**config.mk**
```make
export PLATFORM = ihp-sg13g2
export DESIGN_NAME = crc8_chk_calc
export DESIGN_NICKNAME = d
export VERILOG_FILES = /design/src/rtl/crc8_chk_calc_pkg.sv /design/src/rtl/crc8_chk_calc_byte_comb.sv /design/src/rtl/crc8_chk_calc.sv
export SDC_FILE = /design/constraint.sdc
export NUM_CORES = 1
export LEC_CHECK = 0
export BUFFER_PORTS_ARGS = -buffer_cell sg13g2_buf_2
export CAP_MARGIN = 20
export CELL_PAD_IN_SITES_DETAIL_PLACEMENT = 0
export CELL_PAD_IN_SITES_GLOBAL_PLACEMENT = 1
export CORE_AREA = 20 20 83 86
export DETAILED_ROUTE_END_ITERATION = 6
export DIE_AREA = 0 0 103 106
export GPL_TIMING_DRIVEN = 0
export PLACE_DENSITY_LB_ADDON = 0.08
export SYNTH_ARGS = -nofsm -noshare
export SYNTH_HDL_FRONTEND = slang
export SYNTH_HIERARCHICAL = 1
export SYNTH_SLANG_ARGS = --single-unit
export TNS_END_PERCENT = 1
```
**constraint.sdc**
```tcl
create_clock -name clk -period 1.2 [get_ports clk]
set_input_delay 0.24 -clock clk [delete_from_list [all_inputs] [get_ports clk]]
set_output_delay 0.24 -clock clk [all_outputs]
set_load 0.005 [all_outputs]
```
**src/rtl/crc8_chk_calc_pkg.sv**
```systemverilog
// Shared CRC-8 constants and the byte-fold function.
// The core and the accumulator both use this function, and checkers can reuse it.
package crc8_chk_calc_pkg;

  typedef logic [7:0] crc8_t;

  localparam crc8_t CRC8_POLY = 8'h07;
  localparam crc8_t CRC8_INIT = 8'h00;

  // MSB-first fold of one byte; no reflection, no final XOR (CRC-8/SMBUS).
  function automatic crc8_t crc8_byte(input crc8_t crc, input crc8_t data,
                                      input crc8_t poly = CRC8_POLY);
    crc8_t v;
    v = crc ^ data;
    for (int unsigned i = 0; i < 8; i++) begin
      v = v[7] ? ((v << 1) ^ poly) : (v << 1);
    end
    return v;
  endfunction

endpackage

```
**src/rtl/crc8_chk_calc_byte_comb.sv**
```systemverilog
// Pure combinational CRC-8 core: folds one data byte into a running CRC.
module crc8_byte_comb
  import crc8_chk_calc_pkg::*;
#(
  parameter logic [7:0] POLY = CRC8_POLY
) (
  input  logic [7:0] crc_in,
  input  logic [7:0] data_in,
  output logic [7:0] crc_out
);

  always_comb begin
    crc_out = crc8_byte(crc_in, data_in, POLY);
  end

endmodule

```
**src/rtl/crc8_chk_calc.sv**
```systemverilog
// Byte-wise CRC-8 engine: a free combinational core plus an optional
// accumulator register with clear, enable and compare against data_in.
module crc8_chk_calc
  import crc8_chk_calc_pkg::*;
#(
  parameter logic [7:0] POLY = CRC8_POLY,
  parameter logic [7:0] INIT = CRC8_INIT
) (
  input  logic       clk,
  input  logic       reset,
  input  logic [7:0] crc_in,
  input  logic [7:0] data_in,
  output logic [7:0] crc_out,
  input  logic       acc_clr,
  input  logic       acc_en,
  output logic [7:0] acc_crc,
  output logic       acc_match
);

  logic [7:0] acc_crc_q;
  logic [7:0] acc_crc_d;
  logic [7:0] acc_fold;

  crc8_byte_comb #(.POLY(POLY)) u_core (
    .crc_in  (crc_in),
    .data_in (data_in),
    .crc_out (crc_out)
  );

  crc8_byte_comb #(.POLY(POLY)) u_acc_core (
    .crc_in  (acc_crc_q),
    .data_in (data_in),
    .crc_out (acc_fold)
  );

  // Clear beats enable: a byte presented alongside acc_clr is dropped.
  always_comb begin
    acc_crc_d = acc_crc_q;
    if (acc_clr) begin
      acc_crc_d = INIT;
    end else if (acc_en) begin
      acc_crc_d = acc_fold;
    end
  end

  always_ff @(posedge clk) begin
    if (!reset) begin
      acc_crc_q <= INIT;
    end else begin
      acc_crc_q <= acc_crc_d;
    end
  end

  assign acc_crc   = acc_crc_q;
  assign acc_match = (acc_crc_q == data_in);

endmodule

```
== Word level (Yosys, flattened, before mapping) ==
Index checks and enable logic that the tools add are counted.

* Bits of input ports: 20
* Logic and storage cells: 38
* Register bits after elaboration: 8
* Output and inout port bits: 17

* Reductions and logical operators: 1
* Mux-type cells: 16
* Eq/ne operators: 1
* Bitwise logic cells: 19

{| class="wikitable"
|+ Operators by type and width
! operator !! count
|-
| $mux 3 || 16
|-
| $not 3->3 || 16
|-
| $xor 8x8->8 || 2
|-
| $eq 8x8->1 || 1
|-
| $reduce_or 2->1 || 1
|-
| $not 1->1 || 1
|}

== Logic depth before layout (Yosys ltp) ==
Gate-level depths: netlist of the first run.

* Depth in word-level cells: 17
* Mapped depth: 5
* Depth with buffers taken out: 5

== Hierarchy ==
Netlist of the first run, hierarchy kept.

{| class="wikitable"
|+ By module, submodules not included
! module !! area an instance (um^2) !! cells an instance !! times used
|-
| crc8_chk_calc || 776.6 || 46 || 1
|-
| crc8_byte_comb || 304.8 || 21 || 2
|}

== Least setup slack after synthesis of the first run ==
OpenSTA, ideal clock, no wires.

* Path type: input -> output
* Start: input port data_in[6]
* End: output port crc_out[2]
* Arrival: 712 ps
* Required time: 960 ps
* Stages on the path: 3
* Path slack: 248 ps
* Cells stage by stage: xor2_1 -> xnor2_1 -> xor2_1

* Word-level cells in the longest chain between the ends: 3

{| class="wikitable"
|+ Ends and longest elaborated chain
! what !! RTL line !! text
|-
| start, declared || crc8_chk_calc.sv:12 || <nowiki>input logic [7:0] data_in,</nowiki>
|-
| $xor 8x8->8 || crc8_chk_calc_pkg.sv:14 || <nowiki>v = crc ^ data;</nowiki>
|-
| $mux 3 (2 in a row) || crc8_chk_calc_pkg.sv:16 || <nowiki>v = v[7] ? ((v << 1) ^ poly) : (v << 1);</nowiki>
|-
| end, declared || crc8_chk_calc.sv:13 || <nowiki>output logic [7:0] crc_out,</nowiki>
|}

No other way between the ends.

== Worst setup path after layout of the first run ==
* Start: input port data_in[3]
* End: output port crc_out[4]

* Word-level cells in the longest chain between the ends: 4

{| class="wikitable"
|+ Ends and longest elaborated chain
! what !! RTL line
|-
| $xor 8x8->8 (*) || crc8_chk_calc_pkg.sv:14
|-
| $mux 3 (*) || crc8_chk_calc_pkg.sv:16
|-
| $not 3->3 (no line) || n/a
|-
| $mux 3 (*) || crc8_chk_calc_pkg.sv:16
|}

Every way passes the cells marked *; elsewhere a longest branch is shown, timed or not.

==> results of run 1 <==
-- where the power goes --
part / internal [mW] / switching, mW
registers: 0.387 / 0.0161
clock network: 0.0496 / 0.0627
logic: 0.212 / 0.169
total: 0.648 / 0.247
-- worst max-delay path by stage --
stage / from / endpoint / slack, ps / depth (start not counted)
after floorplan: data_in[6] / crc_out[2] / 250 / 3
after global placement: data_in[6] / crc_out[2] / -6 / 5
after detailed placement: data_in[6] / crc_out[2] / -9 / 5
after CTS: data_in[3] / crc_out[5] / 5 / 5
after global routing: data_in[4] / crc_out[4] / -9 / 5
final: data_in[3] / crc_out[4] / 60 / 5
-- cells in the final DEF (no fill, tap or decap), drive strengths merged --
master | netlist | layout
a21oi | 8 | 8
buf | 1 | 43
dfrbpq | 8 | 8
nand2 | 8 | 8
nand2b | 9 | 9
nand4 | 2 | 2
nor2 | 1 | 1
tiehi | 1 | 8
xnor2 | 42 | 42
xor2 | 8 | 8
-- timing repair --
action / CTS / global route
pin swaps: 1 / 5
setup buffers: 1 / 1
resized for setup: 0 / 3
setup endpoints to repair: 3 / 5
-- worst max-delay path: stages --
cell	delay [ps]
sg13g2_buf_8	60
sg13g2_xnor2_1	130
sg13g2_xor2_1	230
sg13g2_xnor2_1	130
sg13g2_buf_2	100
-- per-layer routing --
layer	vias to the layer above	wire (um)
Metal5	-	0
Metal4	0	23
Metal3	4	1509
Metal2	290	1502
Metal1	375	-
-- cells by family after synthesis --
group | Yosys count
AOI/OAI and AO/OA | 8
xor gates and xnor gates | 50
buffers and inverters | 1
DFF | 8
other | 1
and+or+nand+nor | 20
-- metrics by stage --
| stage | area (um^2) | hold slack (ps) | setup slack, ps | utilization, % | setup TNS [ps] |
|---|---|---|---|---|---|
| after global routing | 1843 | 310.9 | -9.040 | 48.85 | -9.040 |
| after floorplan | 1437 | 324.9 | 248.5 | - | 0 |
| after CTS | 1807 | 301.2 | 5.333 | 47.88 | 0 |
| after detailed placement | 1771 | 341.1 | -9.007 | 46.92 | -9.007 |
| final | 1843 | 292.9 | 63.41 | 48.85 | 0 |
| after global placement | 1764 | 335.5 | -6.340 | 46.73 | -6.340 |
-- cell type report --
cell class	instances	area (um^2)
Tie cell	8	58.06
Fill cell	253	1931
Clock buffer	3	27.22
Buffer	1	14.52
Multi-Input combinational cell	78	972.5
Sequential cell	8	391.9
Timing Repair Buffer	39	379.2
==> summary.md, run 1 <==
| Metric | Value |
|---|---|
| Outcome | `completed` |
| Synth area leaders | `sg13g2_xnor2_1 44%, sg13g2_dfrbpq_1 28%, sg13g2_xor2_1 8.4%` |
| Simple logic cell fraction of the synthesized area | `12.57%` |
| Dominant combinational cell family by area after synthesis | `XOR/XNOR gates` |
| Worst-skew pair later-pin latency | `160 ps` |
| Setup crit end kind | `output port` |
| Global-route wire length before repair | `4867 um` |
| Global router's overall resource usage | `4.190%` |
| Number of hold-repair buffers added at the cts stage | `0` |
| Initial cell density of the core | `36.73%` |
| Main flop type after synthesis | `sg13g2_dfrbpq_1` |
| Horiz. Die Dim | `103 um` |
| Logic depth of the worst register-to-register path | `5` |
| Flip-flop count of the largest register, all copies and words added | `8` |
| Number of clock buffers inserted by TritonCTS | `3` |
| Overall routed net length | `3036 um` |
| Maximum level of the CTS H-tree | `1` |
| Parity-gate share of the synthesized area counting xor and xnor cells | `52.36%` |
| Antenna violations before repair | `0` |
| Global-route track usage on Metal3 | `6.715%` |
| Register bit count reported by yosys | `8` |
| Final antenna-violating net count | `0` |
| Critical path data arrival time | `900 ps` |
| Final slew viol count | `0` |
| GRT Metal2 Usage | `10.62%` |
| Total Nets Final | `159` |
| Vias after detailed routing | `669` |
| Number of maximum-capacitance constraint violations | `0` |
| Final setup skew | `5.192 ps` |
| CORE AREA | `3774 um^2` |
| Vias in the first global route | `756` |
| Final non-filler cell total | `137` |
| CTS tree | `built` |
| Global-route congestion overflow total | `0` |
| Worst Tran Pin Value | `200.2 ps` |
| DRC marker count from the first detailed-route iteration | `28` |
| Upper clock frequency limit | `879.8 MHz` |
| Maximum buffer depth of the clock tree | `2` |
| Distinct cell type count of the synthesized netlist | `11` |
| Worst-case hold path end point | `acc_crc[7]$_SDFFE_PP0P_` |
| Leakage power | `126.8 nW` |
| Setup repair after global routing missed its margin | `yes` |
| Power per cell area | `485.9 nW/um^2` |
| Crit start category | `input pin` |
| Number of instances in the synthesized netlist | `88` |
| Register-to-register setup slack | `130 ps` |
| Initial DRT Pass Iterations | `2` |
| Max rail drop VDD | `8.848 mV` |
| Count leader, synth | `sg13g2_xnor2_1` |
| Post-Syn Area per Cell | `15.75 um^2` |
| Mean routed wirelength per cell | `22.16 um` |
| Critical Path RT | `960 ps` |
| Worst flop-to-flop path startpoint | `acc_crc[6]$_SDFFE_PP0P_` |
| IO buf count | `36` |
| Post-route minimum period | `1137 ps` |
| Cell at the root of the clock tree | `sg13g2_buf_2` |
| # DRC | `0` |
| Area growth from synthesis to layout | `32.98%` |
| Post-DP HPWL | `2643 um` |
| Synth area leader | `sg13g2_xnor2_1` |
| Netlist area before placement | `1386 um^2` |
| Layer carrying the most global-route usage | `Metal2` |
| Area fraction in compound gates after synthesis | `5.236%` |
| Fraction of the yosys area taken by sequential cells | `28.27%` |
| Max_slew headroom | `92.01%` |
| Sinks on Clock Net | `8` |
| Row count | `16` |
| Die Y | `106 um` |
| Final-report setup violation count | `0` |
| Worst hold start | `reset` |
| Number of well-tap cells placed | `0` |
| Final Hold Violating Endpoints | `0` |
| IO Count | `37` |
| Worst hold path stage count | `3` |
| Ratio of cells with drive above 1 in the final layout | `30.66%` |
| Vias/cell | `4.883` |
| Maximum number of pins on one net before global-route repair | `9` |
| N_diodes | `0` |
| Total chip power | `895.8 uW` |
| Hold crit path type | `in -> reg` |
| Max-fanout violation count | `0` |
| Final estimated routing congestion in global placement | `0.5263` |
| Final worst-path cycle share | `94.72%` |
| Multiplexer area fraction after synthesis | `0%` |
| Metal4 routing resource usage after global routing | `0%` |
| Post-Place Cells | `132` |
| Clk pin slew, worst setup/hold paths | `60 ps` |
| Die ar. | `10,920 um^2` |
| Worst setup path category | `in -> out` |
| Crit-path max FO | `3` |
| Area share of the leading cell type in the synthesized netlist | `43.98%` |
| Synthesis warning total | `5` |
| FF-to-FF End | `acc_crc[2]$_SDFFE_PP0P_` |
Note: power is estimated with default switching activity, not from simulation.
==> inputs of run 2 (changes only) <==
CORE_AREA = unset   (was 20 20 83 86)
CORE_MARGIN = 20   (was unset)
CORE_UTILIZATION = 24   (was unset)
DIE_AREA = unset   (was 0 0 103 106)
==> run 2 against run 1 <==
Worst setup slack worse by 20 ps. Largest cell class unchanged. Total power is 5.1% higher. Cell count stayed put. Cell area is 0.69% lower. Critical path depth is 1 higher. Flip-flop and latch count stayed put. Count of clock-buffer cells in the layout stayed put. First-iteration DRC count is 61% lower.
==> summary.md, run 2 (synthesis results as in run 1) <==
| Metric | Value |
|---|---|
| Outcome | `completed` |
| IO buf count | `36 (unchanged)` |
| N_diodes | `0 (unchanged)` |
| Global-route congestion overflow total | `0 (unchanged)` |
| Row count | `19 (+3)` |
| Vias/cell | `4.723 (-3.3%)` |
| Final estimated routing congestion in global placement | `0.5715 (+8.6%)` |
| Flip-flop count of the largest register, all copies and words added | `8 (unchanged)` |
| Final antenna-violating net count | `0 (unchanged)` |
| Maximum buffer depth of the clock tree | `2 (unchanged)` |
| Vias in the first global route | `751 (-0.66%)` |
| Maximum number of pins on one net before global-route repair | `9 (unchanged)` |
| CTS tree | `built` |
| Leakage power | `233.4 nW (+84%)` |
| Final non-filler cell total | `137 (unchanged)` |
| Multi-input gate area in the final layout | `972.5 um^2 (unchanged)` |
| Gates resized, CTS repair | `0 (unchanged)` |
| IO Count | `37 (unchanged)` |
| Cells along the critical path | `buf_2 -> xor2_1 -> xnor2_1 -> buf_2 -> xnor2_1 -> buf_2` |
| Clk pin slew, worst setup/hold paths | `40 ps (-20 ps)` |
| Worst Tran Pin Value | `208.3 ps (+8.015 ps)` |
| Final setup skew | `3.138 ps (-2.054 ps)` |
| Critical Path RT | `960 ps (about the same)` |
| Max rail drop VDD | `2.459 mV (-72%)` |
| Worst hold start | `reset` |
| Worst Path Buf+Inv | `3 (+1)` |
| Final worst slack | `43.00 ps (-20.42 ps)` |
| Overall routed net length | `3282 um (+8.1%)` |
| Horiz. Die Dim | `116 um (+13%)` |
| Antenna violations before repair | `0 (unchanged)` |
| Post-DP Area | `1771 um^2 (unchanged)` |
| Final instance area | `1831 um^2 (-0.69%)` |
| Global router's overall resource usage | `3.470% (-0.72 points)` |
| Post-layout utilization of the core | `33.61% (-15 points)` |
| Post-placement worst setup slack | `3.244 ps (+12.25 ps)` |
| Die ar. | `13,460 um^2 (+23%)` |
| Setup repair after global routing missed its margin | `no` |
| Number of maximum-capacitance constraint violations | `0 (unchanged)` |
| CORE AREA | `5447 um^2 (+44%)` |
| Global-route wire length before repair | `5076 um (+4.3%)` |
| Power per cell area | `514.5 nW/um^2 (+5.9%)` |
| Crit-path max FO | `3 (unchanged)` |
| Total Nets Final | `159 (unchanged)` |
| Mean routed wirelength per cell | `23.96 um (+8.1%)` |
| Highest-count cells in the layout ignoring fill and taps | `42 x sg13g2_xnor2_1, 37 x sg13g2_buf_2` |
| # DRC | `0 (unchanged)` |
| Post-Place Cells | `132 (unchanged)` |
| Die Y | `116 um (+9.4%)` |
| DRC marker count from the first detailed-route iteration | `11 (-61%)` |
| Number of clock buffers inserted by TritonCTS | `3 (unchanged)` |
| Upper clock frequency limit | `864.3 MHz (-1.8%)` |
| Worst flop-to-flop path startpoint | `acc_crc[6]$_SDFFE_PP0P_` |
| Final Hold Violating Endpoints | `0 (unchanged)` |
| Initial cell density of the core | `25.45% (-11 points)` |
| Max-fanout violation count | `0 (unchanged)` |
| Slowest cell on the critical path | `sg13g2_xor2_1` |
| Area growth from synthesis to layout | `32.07%` |
| Final-report setup violation count | `0 (unchanged)` |
| Final slew viol count | `0 (unchanged)` |
| Max_slew headroom | `91.69% (-0.32 points)` |
| Cell at the root of the clock tree | `sg13g2_buf_4` |
| Number of well-tap cells placed | `0 (unchanged)` |
| Worst setup path category | `in -> out` |
| Vias after detailed routing | `647 (-3.3%)` |
| Sinks on Clock Net | `8 (unchanged)` |
| Storage element area | `391.9 um^2 (unchanged)` |
| Worst-skew pair later-pin latency | `160 ps (about the same)` |
| Hold crit path type | `in -> reg` |
| Initial DRT Pass Iterations | `3 (+1)` |
| Maximum level of the CTS H-tree | `1 (unchanged)` |
| Final worst-path cycle share | `96.42% (+1.7 points)` |
| Start point of the critical path | `data_in[6]` |
| Critical Path Max Stage Delay | `160 ps (-70 ps)` |
| Commonest non-fill, non-tap cell in the layout | `sg13g2_xnor2_1` |
| Post-route minimum period | `1157 ps (+20.42 ps)` |
| Setup crit end kind | `output port` |
| Cell family contributing the most delay on the critical path | `XOR/XNOR gates` |
| Crit start category | `input pin` |
| Filler cells | `375 (+48%)` |
| Post-DP HPWL | `2883 um (+9.1%)` |
| Ratio of cells with drive above 1 in the final layout | `30.66% (unchanged)` |
| Critical path data arrival time | `920 ps (+20 ps)` |
| Critical Path Most Common Cell | `sg13g2_buf_2` |
run 2: area by class of cell:
class	instances	area share, %
Sequential cell	8	21.41
Buffer	1	0.7929
Clock buffer	3	2.379
Timing Repair Buffer	39	19.13
Multi-Input combinational cell	78	53.12
Tie cell	8	3.171
run 2: per-layer routing:
| metal | global-route usage, % | share of wire (%) | routed length (um) | up-vias |
|---|---|---|---|---|
| Metal4 | 0 | 0.12 | 4 | 0 |
| Metal2 | 8.126 | 51 | 1688 | 268 |
| Metal5 | 0 | 0 | 0 | - |
| Metal3 | 5.987 | 48 | 1590 | 4 |
| Metal1 | - | - | - | 375 |
run 2: worst paths after layout:
path | endpoint | slack, ps | cells past startpoint
setup / recovery | crc_out[0] | 40 | 6
hold reg to reg | acc_crc[2]$_SDFFE_PP0P_ | 350 | 2
hold / removal | acc_crc[5]$_SDFFE_PP0P_ | 300 | 3
setup reg to reg | acc_crc[2]$_SDFFE_PP0P_ | 130 | 5
run 2: power breakdown:
part | switching, mW | internal, mW
registers | 0.0163 | 0.389
clock network | 0.0652 | 0.0915
logic | 0.173 | 0.207
run 2: what timing repair did:
item / CTS / global route
hold buffers: 0 / 0
setup buffers: 0 / 2
setup endpoints to repair: 0 / 5
run 2: metrics by stage:
step,total power [mW],hold slack (ps),TNS (ps)
2_1_floorplan,0.6425,324.9,0
3_3_place_gp,0.7902,336.3,-9.886
5_1_grt,1.011,312.5,0
4_1_cts,0.9549,297.1,0
3_5_place_dp,0.7902,344.3,0
6_report,0.9418,296.5,0
run 2: tightest hold or removal path, stage by stage:
cell             delay [ps]
sg13g2_buf_2             60
sg13g2_nand2b_2          80
sg13g2_a21oi_1           50
==> inputs of run 3 (changes only) <==
RECOVER_POWER = 100   (was unset)
==> run 3 against run 2 <==
Global-route usage is the same. Clock power barely moved. Largest cell class unchanged. First-iteration DRC count decreased by 9.1%. Critical endpoint unchanged. Cell count unchanged. Sequential power about the same. Via count is 0.15% lower. Clock skew grew 0.61 ps.
==> summary.md, run 3 (synthesis results as in run 1) <==
| Metric | Value |
|---|---|
| Final estimated routing congestion in global placement | `0.5715 (unchanged)` |
| Start point of the critical path | `data_in[6]` |
| Flip-flop count of the largest register, all copies and words added | `8 (unchanged)` |
| Crit-path max FO | `3 (unchanged)` |
| Vias in the first global route | `751 (unchanged)` |
| Total Nets Final | `159 (unchanged)` |
| Area growth from synthesis to layout | `30.24%` |
| Number of clock buffers inserted by TritonCTS | `3 (unchanged)` |
| Worst setup path category | `in -> out` |
| Max rail drop VDD | `2.457 mV (-0.11%)` |
| Initial DRT Pass Iterations | `3 (unchanged)` |
| Number of maximum-capacitance constraint violations | `0 (unchanged)` |
| Final Hold Violating Endpoints | `0 (unchanged)` |
| Critical Path Most Common Cell | `sg13g2_buf_2` |
| Number of well-tap cells placed | `0 (unchanged)` |
| Levels on crit path | `6 (unchanged)` |
| Setup crit end kind | `output port` |
| Worst Tran Pin Value | `208.2 ps (-0.01168 ps)` |
| CORE AREA | `5447 um^2 (unchanged)` |
| Worst flop-to-flop path startpoint | `acc_crc[6]$_SDFFE_PP0P_` |
| Vias/cell | `4.715 (-0.15%)` |
| Global-route congestion overflow total | `0 (unchanged)` |
| Internal power | `670.3 uW (-2.5%)` |
| Die ar. | `13,460 um^2 (unchanged)` |
| Crit start category | `input pin` |
| Setup repair after global routing missed its margin | `no` |
| Final total negative setup slack | `0 ps (unchanged)` |
| FF-to-FF End | `acc_crc[2]$_SDFFE_PP0P_` |
| Maximum number of pins on one net before global-route repair | `9 (unchanged)` |
| Metal3 wirelength from detailed routing | `1581 um (-0.57%)` |
| Antenna violations before repair | `0 (unchanged)` |
| Power per cell area | `512.1 nW/um^2 (-0.46%)` |
| Metal2 WL | `1679 um (-0.53%)` |
| Final worst-path cycle share | `96.68% (+0.26 points)` |
| Final setup skew | `3.747 ps (+0.6092 ps)` |
| Initial cell density of the core | `25.45% (unchanged)` |
| Final instance area | `1805 um^2 (-1.4%)` |
| Post-Place Cells | `132 (unchanged)` |
| Global router's overall resource usage | `3.470% (unchanged)` |
| Upper clock frequency limit | `861.9 MHz (-0.27%)` |
| Vias after detailed routing | `646 (-0.15%)` |
| DRC marker count from the first detailed-route iteration | `10 (-1)` |
| Mean routed wirelength per cell | `23.83 um (-0.52%)` |
| Die Y | `116 um (unchanged)` |
| CTS tree | `built` |
| Row count | `19 (unchanged)` |
| Slowest cell on the critical path | `sg13g2_xor2_1` |
| Post-DP Area | `1771 um^2 (unchanged)` |
| Highest-count cells in the layout ignoring fill and taps | `42 x sg13g2_xnor2_1, 23 x sg13g2_buf_2, 16 x sg13g2_buf_1` |
| Overall routed net length | `3265 um (-0.52%)` |
| IO Count | `37 (unchanged)` |
| Cell family contributing the most delay on the critical path | `XOR/XNOR gates` |
| Post-DP HPWL | `2883 um (unchanged)` |
| Total chip power | `924.5 uW (-1.8%)` |
| Final antenna-violating net count | `0 (unchanged)` |
| Logic depth of the worst register-to-register path | `5 (unchanged)` |
| Relative contribution of the clock network to total power | `17.1% (+0.4 points)` |
| Sequential Power Share | `43.8% (+0.8 points)` |
| Sw Pwr | `253.9 uW (-0.11%)` |
| Outcome | `completed` |
| Final non-filler cell total | `137 (unchanged)` |
| Routed length on Metal4 | `4 um (unchanged)` |
| Worst Path Buf+Inv | `3 (unchanged)` |
| Final slew viol count | `0 (unchanged)` |
| Critical Path End | `crc_out[0]` |
| Leakage power | `233.9 nW (+0.20%)` |
| Register-to-register setup slack | `130 ps (about the same)` |
| Worst-skew pair later-pin latency | `160 ps (about the same)` |
| Cells along the critical path | `buf_2 -> xor2_1 -> xnor2_1 -> buf_2 -> xnor2_1 -> buf_2` |
| Maximum level of the CTS H-tree | `1 (unchanged)` |
| Max-fanout violation count | `0 (unchanged)` |
| Final-report setup violation count | `0 (unchanged)` |
| Global-route wire length before repair | `5076 um (unchanged)` |
| Horiz. Die Dim | `116 um (unchanged)` |
| Combinational group share of total power | `39.1% (-1.3 points)` |
| Post-route minimum period | `1160 ps (+3.176 ps)` |
| Critical Path Max Stage Delay | `160 ps (about the same)` |
| Clk pin slew, worst setup/hold paths | `40 ps (about the same)` |
| Critical Path RT | `960 ps (about the same)` |
| Maximum buffer depth of the clock tree | `2 (unchanged)` |
| N_diodes | `0 (unchanged)` |
| Gates resized, CTS repair | `0 (unchanged)` |
| Ratio of cells with drive above 1 in the final layout | `20.44% (-10 points)` |
| IO buf count | `36 (unchanged)` |
| # DRC | `0 (unchanged)` |
| Cell at the root of the clock tree | `sg13g2_buf_4` |
| Hold crit path type | `in -> reg` |
| Sinks on Clock Net | `8 (unchanged)` |
| Commonest non-fill, non-tap cell in the layout | `sg13g2_xnor2_1` |
| Switching part of the total power | `27.47% (+0.48 points)` |
| Max_slew headroom | `91.69% (about the same)` |
| Critical path data arrival time | `920 ps (about the same)` |
| Worst hold path stage count | `3 (unchanged)` |
==> run 3: cell types whose count changed in the layout (fill, tap and decap cells not counted) <==
cell,delta
sg13g2_buf_1,+14
sg13g2_buf_2,-14
==> run 3: per-layer routing <==
layer | track usage (%) | part of all wire, % | vias to the layer above
Metal2 | 8.126 | 51 | 267
Metal5 | 0 | 0 | -
Metal4 | 0 | 0.12 | 0
Metal3 | 5.987 | 48 | 4
Metal1 | - | - | 375
==> run 3: power groups by stage <==
stage | logic, mW | registers (mW) | clock network (mW)
6_report | 0.362 | 0.405 | 0.158
3_3_place_gp | 0.381 | 0.409 | 0
5_1_grt | 0.411 | 0.407 | 0.177
3_5_place_dp | 0.381 | 0.410 | 0
4_1_cts | 0.384 | 0.405 | 0.166
2_1_floorplan | 0.236 | 0.407 | 0
==> run 3: through the flow <==
| step | utilization [%] | setup slack (ps) | hold WS (ps) |
|---|---|---|---|
| finish | 33.14 | 39.82 | 295.4 |
| global route | 33.14 | 1.829 | 312.5 |
| CTS | 33.31 | 0.7394 | 297.1 |
| detailed placement | 32.51 | 3.244 | 344.3 |
| global placement | 32.38 | -9.886 | 336.3 |
| floorplan | - | 248.5 | 324.9 |
==> run 3: timing repair <==
item	CTS	global route
endpoints found under the setup margin	0	5
setup buffers	0	2
hold buffers	0	0
==> run 3: final cells by class <==
cell class | count | area [um^2]
timing repair buffer | 39 | 324.8
fill | 379 | 3642
tie | 8 | 58.06
multi-input combinational | 78 | 972.5
clock buffer | 3 | 43.55
sequential | 8 | 391.9
buffer | 1 | 14.52
==> run 3: worst min path at each step <==
| stage | from | endpoint | slack [ps] |
|---|---|---|---|
| 3_5_place_dp | acc_crc[5]$_SDFFE_PP0P_ | acc_crc[5]$_SDFFE_PP0P_ | 340 |
| 3_3_place_gp | acc_crc[5]$_SDFFE_PP0P_ | acc_crc[5]$_SDFFE_PP0P_ | 340 |
| 2_1_floorplan | acc_crc[0]$_SDFFE_PP0P_ | acc_crc[0]$_SDFFE_PP0P_ | 320 |
| 6_report | reset | acc_crc[5]$_SDFFE_PP0P_ | 300 |
| 5_1_grt | reset | acc_crc[5]$_SDFFE_PP0P_ | 310 |
| 4_1_cts | reset | acc_crc[5]$_SDFFE_PP0P_ | 300 |
==> run 3: tightest hold or removal path, cell delays in order <==
cell	delay [ps]
sg13g2_buf_2	60
sg13g2_nand2b_2	80
sg13g2_a21oi_1	50
